## src/rtl/t_edge_counter_if.sv

```systemverilog
// Bus bundle for t_edge_counter: toggle input, run control and status.
// The master side (the environment) drives q_in/start/clear/tc_value.
// The slave side (the counter) drives count/edge_seen/busy/done.
interface t_edge_counter_if #(
    parameter int W = 8
);
    logic         q_in;
    logic         start;
    logic         clear;
    logic [W-1:0] tc_value;
    logic [W-1:0] count;
    logic         edge_seen;
    logic         busy;
    logic         done;

    modport master (
        output q_in,
        output start,
        output clear,
        output tc_value,
        input  count,
        input  edge_seen,
        input  busy,
        input  done
    );

    modport slave (
        input  q_in,
        input  start,
        input  clear,
        input  tc_value,
        output count,
        output edge_seen,
        output busy,
        output done
    );
endinterface

```

## src/rtl/t_edge_counter.sv

```systemverilog
// t_edge_counter: counts level changes of the asynchronous q output of the
// gated T latch stage. q_in is brought into the clk domain by a 2-flop
// synchronizer followed by a history flop; any difference between the last
// two synchronized samples is a toggle. Every toggle gives a registered
// one-cycle edge_seen pulse, and a small run FSM counts toggles up to a
// terminal count captured at start, then parks in DONE until restarted.
module t_edge_counter #(
    parameter int W = 8
) (
    input  logic              clk,
    input  logic              reset,
    t_edge_counter_if.slave   bus
);

    // Run FSM encoding; 2'b11 is unused and recovers to IDLE.
    localparam logic [1:0] ST_IDLE  = 2'b00;
    localparam logic [1:0] ST_COUNT = 2'b01;
    localparam logic [1:0] ST_DONE  = 2'b10;

    // The mask must outlast the time a value held on q_in through reset
    // needs to reach s3: two edges fill s1/s2, a third lets s3 catch up,
    // so a level present at reset release never looks like a toggle.
    localparam logic [1:0] MASK_INIT = 2'd3;

    // Synchronizer + history
    logic         r_s1;
    logic         r_s2;
    logic         r_s3;
    logic [1:0]   r_mask;

    // Run state and datapath
    logic [1:0]   r_state;
    logic [W-1:0] r_count;
    logic [W-1:0] r_tc;

    // Registered outputs
    logic         r_edge_seen;
    logic         r_busy;
    logic         r_done;

    // Combinational next-state values
    logic         w_det;
    logic         w_det_q;
    logic [W:0]   w_count_inc;
    logic [1:0]   w_state_nxt;
    logic [W-1:0] w_count_nxt;
    logic [W-1:0] w_tc_nxt;

    // A toggle is a mismatch between the newest synchronized sample and the
    // one before it; it is only trusted once the post-reset mask expires.
    assign w_det   = r_s2 ^ r_s3;
    assign w_det_q = w_det & (r_mask == 2'd0);

    // One extra bit so the terminal-count compare can never alias on wrap.
    assign w_count_inc = {1'b0, r_count} + {{W{1'b0}}, 1'b1};

    // Synchronizer chain and history flop; keeps running under clear.
    always_ff @(posedge clk) begin
        // NOTE: sequential state uses non-blocking assignments so every flop
        // samples the pre-edge value of its neighbour, forming a real chain.
        if (reset) begin
            r_s1 <= 1'b0;
            r_s2 <= 1'b0;
            r_s3 <= 1'b0;
        end else begin
            r_s1 <= bus.q_in;
            r_s2 <= r_s1;
            r_s3 <= r_s2;
        end
    end

    // Post-reset mask: counts down once and then stays at zero.
    always_ff @(posedge clk) begin
        if (reset) begin
            r_mask <= MASK_INIT;
        end else if (r_mask != 2'd0) begin
            r_mask <= r_mask - 2'd1;
        end
    end

    // Toggle pulse: one cycle per detected toggle, in every FSM state.
    always_ff @(posedge clk) begin
        if (reset) begin
            r_edge_seen <= 1'b0;
        end else begin
            r_edge_seen <= w_det_q;
        end
    end

    // Next-state logic for the run FSM, count and terminal count.
    always_comb begin
        // NOTE: every output of this block gets a default first, so no path
        // leaves one unassigned and no latch is inferred.
        w_state_nxt = r_state;
        w_count_nxt = r_count;
        w_tc_nxt    = r_tc;

        if (bus.clear) begin
            // Abort: partial count discarded, terminal count retained.
            w_state_nxt = ST_IDLE;
            w_count_nxt = '0;
        end else begin
            unique case (r_state)
                ST_IDLE, ST_DONE: begin
                    // A toggle arriving with start out of DONE belongs to
                    // neither run, so det is not looked at here.
                    if (bus.start) begin
                        w_tc_nxt    = bus.tc_value;
                        w_count_nxt = '0;
                        w_state_nxt = (bus.tc_value == '0) ? ST_DONE : ST_COUNT;
                    end
                end
                ST_COUNT: begin
                    // start is deliberately ignored while a run is active.
                    if (w_det_q) begin
                        w_count_nxt = w_count_inc[W-1:0];
                        if (w_count_inc == {1'b0, r_tc}) begin
                            w_state_nxt = ST_DONE;
                        end
                    end
                end
                default: begin
                    w_state_nxt = ST_IDLE;
                end
            endcase
        end
    end

    // Run FSM registers; busy/done are decoded from the next state so they
    // change on the same edge as the state itself.
    always_ff @(posedge clk) begin
        if (reset) begin
            r_state <= ST_IDLE;
            r_count <= '0;
            r_tc    <= '0;
            r_busy  <= 1'b0;
            r_done  <= 1'b0;
        end else begin
            r_state <= w_state_nxt;
            r_count <= w_count_nxt;
            r_tc    <= w_tc_nxt;
            r_busy  <= (w_state_nxt == ST_COUNT);
            r_done  <= (w_state_nxt == ST_DONE);
        end
    end

    assign bus.count     = r_count;
    assign bus.edge_seen = r_edge_seen;
    assign bus.busy      = r_busy;
    assign bus.done      = r_done;

endmodule
```

## src/flat_wrapper.sv

```systemverilog
// flat-port wrapper written by rule: the top's interface ports become plain ports
module t_edge_counter_flat 
#(
    parameter int W = 8
)
  (clk, reset, bus_q_in, bus_start, bus_clear, bus_tc_value, bus_count, bus_edge_seen, bus_busy, bus_done);
  t_edge_counter_if #(.W(W)) bus_i ();
  input  logic clk;
  input  logic reset;
  input wire logic [$bits(bus_i.q_in)-1:0] bus_q_in;
  input wire logic [$bits(bus_i.start)-1:0] bus_start;
  input wire logic [$bits(bus_i.clear)-1:0] bus_clear;
  input wire logic [$bits(bus_i.tc_value)-1:0] bus_tc_value;
  output wire logic [$bits(bus_i.count)-1:0] bus_count;
  output wire logic [$bits(bus_i.edge_seen)-1:0] bus_edge_seen;
  output wire logic [$bits(bus_i.busy)-1:0] bus_busy;
  output wire logic [$bits(bus_i.done)-1:0] bus_done;
  assign bus_i.q_in = bus_q_in;
  assign bus_i.start = bus_start;
  assign bus_i.clear = bus_clear;
  assign bus_i.tc_value = bus_tc_value;
  assign bus_count = bus_i.count;
  assign bus_edge_seen = bus_i.edge_seen;
  assign bus_busy = bus_i.busy;
  assign bus_done = bus_i.done;
  t_edge_counter #(.W(W)) u_core (.clk(clk), .reset(reset), .bus(bus_i));
endmodule
```

## config.mk

```make
export PLATFORM = ihp-sg13g2
export DESIGN_NAME = t_edge_counter_flat
export DESIGN_NICKNAME = d
export VERILOG_FILES = /design/src/rtl/t_edge_counter_if.sv /design/src/rtl/t_edge_counter.sv /design/src/flat_wrapper.sv
export SDC_FILE = /design/constraint.sdc
export NUM_CORES = 1
export LEC_CHECK = 0
export BUFFER_PORTS_ARGS = -buffer_cell sg13g2_buf_1
export CORE_UTILIZATION = 60
export DETAILED_ROUTE_END_ITERATION = 10
export PLACE_DENSITY = 0.91
export SLEW_MARGIN = 20
export SYNTH_ARGS = -nofsm -noshare
export SYNTH_HDL_FRONTEND = slang
export SYNTH_SLANG_ARGS = --single-unit
```

## constraint.sdc

```tcl
create_clock -name clk -period 1.8 [get_ports clk]
set_input_delay 0.09 -clock clk [delete_from_list [all_inputs] [get_ports clk]]
set_output_delay 0.09 -clock clk [all_outputs]
set_load 0.01 [all_outputs]
```

==> results.md, run 1 <==
- Synth top cells by count: 25 x a21oi_1, 24 x dfrbpq_1, 17 x o21ai_1
- Cell area after layout: 0.002821 sq mm
- Combinational group share of total power: 0.061
- Post-CTS Setup Repair Bufs: 0
- R2R Setup Slk: 0.49 ns
- Synth Instances: between 150 and 200
- TritonCTS Sinks: 24
- Sequential element share of the synthesized area: 0.4765
- Max_slew headroom: 0.8818
- Detailed Route Iter0 Violations: 132
- Total of max-cap violations: 0
- VDD IR max: 2134 uV
- Portion of netlist area occupied by mux cells: 0
- RSZ-0062 raised after global routing: false
- Xor/xnor cell area share of the yosys netlist: 0.04706
- Measured slew at the worst slew-check pin: 0.2963 ns
- Synth Cell Area: 0.002468 sq mm
- Worst Setup Start Kind: flip-flop
- GPL Wtd Cong: 0.4918
- Largest family of logic cells by synthesized area: simple AND/OR/NAND/NOR gates
- Inserted Clock Buffers: 5
- Crit path capture: u_core.bus.done
- Number of top-level pins: 24
- Most common cell in the synthesized netlist: a21oi_1
- First-pass GRT wire length: 7185 microns
- Nets: 225
- WHS Path Cells: 2
- Synthesis warning total: 1
- Clock root buffer master: buf_2
- Switch share: 0.1586
- TNS Setup: 0 ns
- Critical Path Fanout Max: 8
- Final worst slack: 0.4941 ns
- Final hold vios: 0
- Well Taps: 0
- DRC: 0
- # rows: 16
- Storage cell area: 0.001176 sq mm
- Status: complete, no violations
- CP max stage delay: 0.23 ns
- Core area: 0.003861 sq mm
- TritonCTS clock tree: done
- Clk pin slew, worst setup/hold paths: 0.06 ns
- Routed vias: 1224
- Final setup viols: 0
- Minimum clock period: 1.306 ns
- DPL Wire Length: 3443 microns
- Most used DFF post-synth: dfrbpq_1
- Clk_skew: 0.002400 ns
- Flops & latches, synth: 24
- Die width: 99.13 microns
- Total power divided by cell area: 340.1 mW/mm^2
- Fin crit share: 0.7255
- Overall power: about 960 uW
- WL/cell: 20.66 microns
- Cts hold-fix bufs: 0
- NetSw: 152.2 uW
- Crit path from: u_core.bus.count[0]
- Largest net degree at the start of global routing: 9
- Compound-Gate Fraction of Synth Area: 0.1889
- Die H: 99.13 microns
- Max Freq: 765.8 MHz
- Grt ovf: 0
- Initial Util: 0.6391
- Average size of a mapped cell: ~15 sq um
- CP top delay family: simple AND/OR/NAND/NOR gates
- Max Slew Vio Count: 0
- Leading area contributor after synthesis: dfrbpq_1
- CP cell instances: buf_1, nand3_1, nor4_2, xnor2_1, nor4_1, a21o_1
- Synth-to-Final Area Change: 14.34%
- WP data required: 1.89 ns
- Largest cells by area after synthesis: dfrbpq_1 48%, a21oi_1 9.2%, o21ai_1 6.3%, nor2_1 3.8%, nand2_1 3.5%
- Reg-to-Reg End: u_core.bus.done
- Reg2reg start: u_core.bus.count[0]
- Yosys top cell area share: 0.4765
- IO Port Bufs: 23
- Internal power: 807.3 uW
- HP Class: input pin to flip-flop
- Max-fanout violation count: 0
- Worst-case reg-to-reg path depth: 6
- Layout cell share with drive strength beyond 1: 0.03810
- Leakage power: 0.07366 uW
- WP depth: 6
- Placed Cells: 205
- Vias per inst: 5.829
- Final ANT Viol Nets: 0
- Layout fillers: between 150 and 200
- Crit. End Element: flip-flop
- Initial antenna violation count: 0
- Number of global-route vias before repair: 1211
- Total GRT Usage: 0.06851
- Post-synthesis simple-gate area fraction: 0.2456
- Cts repair resizes: 0
- Worst endpoint data arrival time: 1.40 ns
- Clock Tree Buf Depth: 2
- Slowest cell on the critical path: nand3_1
- H-tree levels: 2
- Placement Cell Area: about 0.0028 sq mm
- Die area: 0.009827 sq mm
- Diode count: 0
- Worst-Skew Late Latency: 0.20 ns
- Final non-filler cell total: 210
- WS Path Type: flip-flop to flip-flop
- Yosys cell types: 30
- Worst slack at placement: 0.5142 ns
- Multi-input gate area: 0.001188 sq mm
- Clock power share: 0.169
- WP buf/inv: 1
- Pre-antenna DRT Iters: 4
- Sequential share of power: 0.769
- Routed WL: 4339 microns
==> layout by cell type (no fill, tap or decap) <==
| cell | count |
|---|---|
| xor2_1 | 2 |
| a21oi_1 | 25 |
| inv_1 | 5 |
| a22oi_1 | 3 |
| and2_1 | 4 |
| a21o_1 | 3 |
| nor2b_1 | 8 |
| or2_1 | 2 |
| nand3_1 | 5 |
| buf_1 | 29 |
| nor3_1 | 4 |
| nand2b_1 | 4 |
| xnor2_1 | 6 |
| nor4_2 | 1 |
| nand2b_2 | 1 |
| nand4_1 | 1 |
| or4_1 | 2 |
| dfrbpq_1 | 24 |
| nor2_1 | 13 |
| a221oi_1 | 1 |
| or3_1 | 1 |
| or2_2 | 1 |
| buf_2 | 5 |
| nor4_1 | 5 |
| nand2_1 | 12 |
| and3_1 | 1 |
| tiehi | 24 |
| nand3b_1 | 1 |
| o21ai_1 | 17 |
==> per-stage QoR <==
step                utilization  hold slack, ns
global placement         0.7190          0.2403
finish                   0.7307         0.02790
floorplan                     -          0.1427
detailed placement       0.7190          0.2422
global route             0.7307       0.0003545
CTS                      0.7307         0.01663
==> layout make-up <==
cell class	count	area share
clock buffers	5	0.01608
inverters	5	0.009646
multi-input cells	123	0.4212
flip-flops and latches	24	0.4167
tie cells	24	0.06174
repair buffers	29	0.07460
==> power groups by stage <==
stage	sequential, uW	combinational (uW)	clock [uW]
2_1_floorplan	750	41.4	0
3_3_place_gp	751	55.6	0
3_5_place_dp	752	57.1	0
4_1_cts	738	57.4	167
5_1_grt	738	66.9	185
6_report	738	58.9	162
==> state kept, by name, summed over array words and instances (netlist names) <==
name and count:
u_core.bus.done 1, u_core.r_state 1, u_core.r_tc 8, u_core.r_s3 1
u_core.bus.edge_seen 1, u_core.bus.count 8, u_core.r_mask 2, u_core.r_s2 1
u_core.r_s1 1
==> logic make-up after synthesis <==
group	after synthesis
XOR/XNOR	8
flip-flops	24
other	1
AND/OR/NAND/NOR	66
AO/OA/AOI/OAI	49
buffers and inverters	12
==> worst min path at each step <==
| stage | startpoint | end | slack, ns |
|---|---|---|---|
| 2_1_floorplan | reset | u_core.r_tc[3] | 0.14 |
| 3_3_place_gp | bus_q_in | u_core.r_s1 | 0.24 |
| 3_5_place_dp | bus_q_in | u_core.r_s1 | 0.24 |
| 4_1_cts | bus_q_in | u_core.r_s1 | 0.02 |
| 5_1_grt | bus_q_in | u_core.r_s1 | 0.0004 |
| 6_report | bus_q_in | u_core.r_s1 | 0.03 |
==> metal layers <==
| metal | GRT usage | vias to the layer above | routed length (microns) |
|---|---|---|---|
| Metal2 | 0.1911 | 519 | 2431 |
| Metal1 | - | 653 | - |
| Metal5 | 0 | - | 0 |
| Metal3 | 0.09199 | 52 | 1612 |
| Metal4 | 0.004065 | 0 | 294 |
==> worst register-to-register path: cells and delay by family, from the launching register on <==
| kind | cells | stage delay [ns] |
|---|---|---|
| buffers and inverters | 1 | 0.14 |
| xor gates and xnor gates | 1 | 0.13 |
| AOI/OAI and AO/OA | 1 | 0.13 |
| and+or+nand+nor | 3 | 0.60 |
| DFF | 1 | 0.19 |
Note: power is estimated with default switching activity, not from simulation.
==> run 2, diff against run 1 <==
- ABC_AREA: not set -> 1
- CORE_UTILIZATION: 60 -> 55
- PLACE_DENSITY: 0.91 -> 0.86
- clock period: 1.8 -> 1.3 ns (I/O delays scaled with it)
==> results.md, run 2 <==
- Status: complete, no violations
- Max_slew headroom: 0.9194
- Detailed Route Iter0 Violations: 83
- TritonCTS Sinks: 24
- Worst slack at placement: 0.01315 ns
- Combinational group share of total power: 0.083
- Synthesis warning total: 1
- Average size of a mapped cell: 15.14 sq um
- Overall power: 1370 uW
- # rows: 16
- Total power divided by cell area: 484.8 mW/mm^2
- Routed WL: 4027 microns
- Clk_skew: 0.004621 ns
- DPL Wire Length: 3299 microns
- Worst endpoint data arrival time: 1.33 ns
- HP Class: input pin to flip-flop
- Routed wl Metal3: 1700 microns
- Clock power share: 0.160
- Max-fanout violation count: 0
- R2R Setup Slk: 0.04 ns
- Most common cell in the synthesized netlist: dfrbpq_1
- Sequential share of power: 0.757
- Synth Cell Area: 0.002286 sq mm
- Final setup viols: 0
- Fin crit share: 0.9682
- Initial Util: 0.5921
- Largest net degree at the start of global routing: 9
- Measured slew at the worst slew-check pin: just over 0.2 ns
- Total GRT Usage: 0.06400
- Well Taps: 0
- H-tree levels: 2
- Final ANT Viol Nets: 0
- NetSw: 225.6 uW
- Die H: ~99 microns
- Most used DFF post-synth: dfrbpq_1
- WL/cell: 18.30 microns
- VDD IR max: 3254 uV
- Number of top-level pins: 24
- Worst-Skew Late Latency: ~0.2 ns
- Busiest layer in global routing: Metal2
- RSZ-0062 raised after global routing: true
- GPL Wtd Cong: 0.5146
- Metal2 Use GR: 0.1672
- Worst Setup Start Kind: flip-flop
- Inserted Clock Buffers: 5
- Clk pin slew, worst setup/hold paths: 0.07 ns
- Internal power: 1144 uW
- Synth-to-Final Area Change: 23.57%
- WL Metal2: 2164 microns
- DRC: 0
- First-pass GRT wire length: 6825 microns
- Leading area contributor after synthesis: dfrbpq_1
- Vias per inst: just over 5
- WS Path Type: flip-flop to flip-flop
- Nets: 235
- Number of global-route vias before repair: 1170
- Commonest non-fill, non-tap cell in the layout: buf_1
- Final worst slack: 0.04139 ns
- Initial antenna violation count: 0
- Leakage power: 0.07735 uW
- Minimum clock period: around 1.3 ns
- Diode count: 0
- Grt ovf: 0
- Core area: 0.003861 sq mm
- Max Freq: 794.5 MHz
- Switch share: 0.1647
- Metal3 GRT Util: 0.09309
- Yosys cell types: 23
- Flops & latches, synth: 24
- Metal4 Usage GRT: 0.005556
- Metal4 WL: 162 microns
- Most frequent cells in the layout: 40 x buf_1, 24 x tiehi, 22 x inv_1, 21 x dfrbpq_1, 19 x a21oi_1
- Pre-antenna DRT Iters: 4
- WP data required: between 1 and 1.5 ns
- Layout fillers: 186
- Post-layout util: 0.7317
- TritonCTS clock tree: done
- Routed vias: approximately 1.1k
- Die width: 99.47 microns
- Sequential element share of the synthesized area: 0.5143
- Synth Instances: approximately 150
- Synth top cells by count: 24 x dfrbpq_1, 22 x inv_1, 19 x a21oi_1
- Die area: 0.009894 sq mm
- IO Port Bufs: 23
- Clock root buffer master: buf_2
- Critical Path Fanout Max: 5
- Crit. End Element: flip-flop
- Clock Tree Buf Depth: 2
- Yosys top cell area share: 0.5143
- Layout cell share with drive strength beyond 1: 0.1000
- Total of max-cap violations: 0
- Max Slew Vio Count: 0
- Largest cells by area after synthesis: dfrbpq_1 51%, a21oi_1 7.5%, xnor2_1 5.7%, inv_1 5.2%, nand2_1 5.1%
- Final hold vios: 0
==> run 2: cell types whose count changed after synthesis, moves of 3 or more <==
cell / before / now
nand2_1: 12 / 16
o21ai_1: 17 / 12
nor4_1: 5 / 2
and2_1: 4 / 0
nor2b_1: 8 / 2
xnor2_1: 6 / 9
nand2_2: 0 / 3
a21oi_1: 25 / 19
a22oi_1: 3 / 0
inv_1: 5 / 22
==> run 2: final timing paths <==
check / startpoint / endpoint / depth (start not counted)
worst min-delay path: reset / u_core.r_s2 / 2
worst max register to register: u_core.bus.count[0] / u_core.bus.done / 11
worst max-delay path: u_core.bus.count[0] / u_core.bus.done / 11
worst min register to register: u_core.r_s1 / u_core.r_s2 / 1
==> run 2: per-layer routing <==
| metal | up-vias | part of all wire |
|---|---|---|
| Metal1 | 621 | - |
| Metal2 | 494 | 0.54 |
| Metal3 | 27 | 0.42 |
| Metal4 | 0 | 0.040 |
| Metal5 | - | 0 |
==> run 2: logic make-up (layout without fill, tap and decap cells) <==
family,count (synthesis),after routing,share of synthesized area
AOI/OAI and AO/OA,34,34,0.1413
xor gates and xnor gates,10,10,0.06349
buffers and inverters,25,71,0.06667
DFF,24,24,0.5143
other,1,24,0.003175
and+or+nand+nor,57,57,0.2111
==> run 2: through the flow <==
stage               cell area [sq um]  std cells  hold WS (ns)  setup TNS, ns
CTS                              2742        211       0.05088              0
floorplan                        2453        174        0.1178              0
global route                     2825        220       0.03452        -0.1001
detailed placement               2664        203        0.2185              0
global placement                 2664        203        0.2115              0
finish                           2825        220       0.05588              0
==> run 2: power by group through the flow <==
stage | registers [uW] | logic, uW | clock network [uW]
floorplan | 1050 | 69.9 | 0
global route | 1040 | 131 | 259
detailed placement | 1050 | 108 | 0
finish | 1040 | 114 | 219
CTS | 1030 | 110 | 232
global placement | 1050 | 101 | 0
==> run 2: layout make-up <==
cell class / count / area (sq um) / area share
Sequential cell: 24 / 1181 / 0.4181
Multi-Input combinational cell: 101 / 961.6 / 0.3404
Timing Repair Buffer: 43 / 324.8 / 0.1150
Tie cell: 24 / 174.2 / 0.06166
Inverter: 23 / 137.9 / 0.04881
Clock buffer: 5 / 45.36 / 0.01606
==> run 2: timing repair <==
action                                 4_1_cts  5_1_grt
setup buffers                                2        9
pin swaps                                    1       11
hold buffers                                 1        0
endpoints found under the hold margin        1        0
setup endpoints to repair                    2        8
gates resized for setup                      0        7
==> run 2: worst max-delay path: stages, from the launching register on <==
cell	delay, ns
dfrbpq_2	0.21
buf_2	0.10
nor2_1	0.06
nor2_1	0.10
nand2_1	0.08
a21oi_1	0.08
nand2_1	0.06
nor2_1	0.10
nand2_1	0.09
nor2_2	0.08
nand3_1	0.10
a21oi_1	0.09
==> run 3, diff against run 2 <==
- CORE_UTILIZATION: 55 -> 59
- PLACE_DENSITY: 0.86 -> 0.91
- clock period: 1.3 -> 1.5 ns (I/O delays scaled with it)
==> results.md, run 3 (synthesized netlist as in run 2, its figures left out) <==
- Hold WS: 0.03169 ns
- Routed WL: roughly 4000 microns
- Commonest non-fill, non-tap cell in the layout: buf_1
- Total of max-cap violations: 0
- Final ANT Viol Nets: 0
- Initial Util: 0.6105
- Die area: 0.009458 sq mm
- CP max stage delay: approximately 0.24 ns
- DPL Wire Length: around 3300 microns
- Nets: 225
- Routed vias: 1119
- WS Path Type: flip-flop to flip-flop
- Layout cell share with drive strength beyond 1: 0.07619
- Reg-to-Reg End: u_core.r_state[0]
- Leakage power: 0.07423 uW
- Die width: 97.25 microns
- TritonCTS clock tree: done
- Largest net degree at the start of global routing: 9
- Minimum clock period: 1.387 ns
- Storage cell area: 0.001178 sq mm
- DRC: 0
- Max-fanout violation count: 0
- Reg2reg start: u_core.bus.count[1]
- First-pass GRT wire length: 6350 microns
- IO Port Bufs: 23
- Crit. End Element: flip-flop
- Clock Tree Buf Depth: 2
- Clk pin slew, worst setup/hold paths: around 0.07 ns
- Diode count: 0
- Worst slack at placement: 0.07351 ns
- Final worst slack: 0.1132 ns
- Critical Path Fanout Max: 5
- Worst-case reg-to-reg path depth: 13
- Most frequent cells in the layout: 32 x buf_1, 24 x tiehi, 23 x dfrbpq_1, 22 x inv_1, 19 x a21oi_1
- TNS Setup: 0 ns
- Pre-antenna DRT Iters: 4
- Initial antenna violation count: 0
- Worst Setup Start Kind: flip-flop
- Number of top-level pins: 24
- VDD IR max: 4462 uV
- Synth-to-Final Area Change: 19.29%
- Well Taps: 0
- Worst endpoint data arrival time: 1.47 ns
- Die H: just under 100 microns
- H-tree levels: 2
- Fin crit share: 0.9245
- Clock root buffer master: buf_2
- Layout fillers: 186
- Final hold vios: 0
- Max Freq: 721.1 MHz
- Inserted Clock Buffers: 5
- Status: complete, no violations
- CP cell instances: nand2_2, nor3_2, nand4_1, buf_2, buf_1, nand2_1, nand2_1, nand2_1, nand2_2, nor2_2, nand3_1, nand2_2, a21oi_2
- Final setup viols: 0
- WP data required: 1.59 ns
- Number of global-route vias before repair: 1051
- Worst-Skew Late Latency: around 0.20 ns
- Worst Hold Path EP: u_core.r_s1
- Max Slew Vio Count: 0
- Multi-input gate area: 950.7 sq um
- Overall power: 1183 uW
- Max_slew headroom: 0.9093
- GPL Wtd Cong: 0.5288
- Vias per inst: 5.329
- # rows: 16
- WHS Path Cells: 2
- R2R Setup Slk: 0.11 ns
- Hold wc startpoint: bus_q_in
- TritonCTS Sinks: 24
- Total power divided by cell area: between 400 and 500 mW/mm^2
- Total GRT Usage: 0.06268
- Grt ovf: 0
- HP Class: input pin to flip-flop
- Clk_skew: 0.003924 ns
- Detailed Route Iter0 Violations: 52
- Slowest cell on the critical path: dfrbpq_1
- WL/cell: roughly 19 microns
- Measured slew at the worst slew-check pin: between 0.2 and 0.25 ns
- Core area: approximately 0.0037 sq mm
run 3: cell types whose count changed in the layout (fill, tap and decap cells not counted):
cell           previous run  this run
dfrbpq_2                  3         1
dlygate4sd3_1             1         0
buf_1                    40        32
nand2_1                  13        16
dfrbpq_1                 21        23
nand2_2                   6         3
buf_2                     7         6
run 3: worst max-delay path by stage:
stage,from,endpoint,slack (ns),cells past startpoint
after global routing,u_core.bus.count[1],u_core.bus.done,-0.03,12
final,u_core.bus.count[1],u_core.r_state[0],0.11,13
after CTS,u_core.bus.count[0],u_core.r_state[0],0.008,8
after floorplan,u_core.bus.count[0],u_core.r_state[0],0.25,8
after detailed placement,u_core.bus.count[0],u_core.r_state[0],0.07,8
after global placement,u_core.bus.count[0],u_core.r_state[0],0.22,8
run 3: worst max-delay path: cells and delay by family, from the launching register on:
kind,cells,cell delay [ns]
AND/OR/NAND/NOR,10,0.80
buffers and inverters,2,0.19
AO/OA/AOI/OAI,1,0.05
flip-flops,1,0.24
run 3: area by class of cell:
cell class                 instances  share of cell area
sequential                        24              0.4318
multi-input combinational        101              0.3486
timing repair buffer              33             0.08849
tie                               24             0.06387
inverter                          23             0.05057
clock buffer                       5             0.01663
run 3: what timing repair did:
| item | CTS | global route |
|---|---|---|
| setup endpoints to repair | 0 | 2 |
| gates resized for setup | 0 | 1 |
| setup buffers | 0 | 5 |
| hold buffers | 0 | 0 |
run 3: routing by layer:
metal / part of all wire / vias up / routed length (microns) / global-route usage
Metal1: - / 601 / - / -
Metal4: 0.055 / 0 / 219 / 0.001588
Metal5: 0 / - / 0 / 0
Metal3: 0.40 / 39 / 1580 / 0.08629
Metal2: 0.55 / 479 / 2191 / 0.1752
run 3: through the flow:
step,cell area [sq um],instances,utilization
CTS,2687,205,0.7175
detailed placement,2642,200,0.7054
global placement,2642,200,0.7054
floorplan,2453,174,-
finish,2727,210,0.7282
global route,2727,210,0.7282
run 3: where the power goes:
group          total [uW]  internal (uW)  switching, uW
Combinational        93.3           33.1           60.3
Sequential            898            887           10.1
Clock                 192           66.8            125
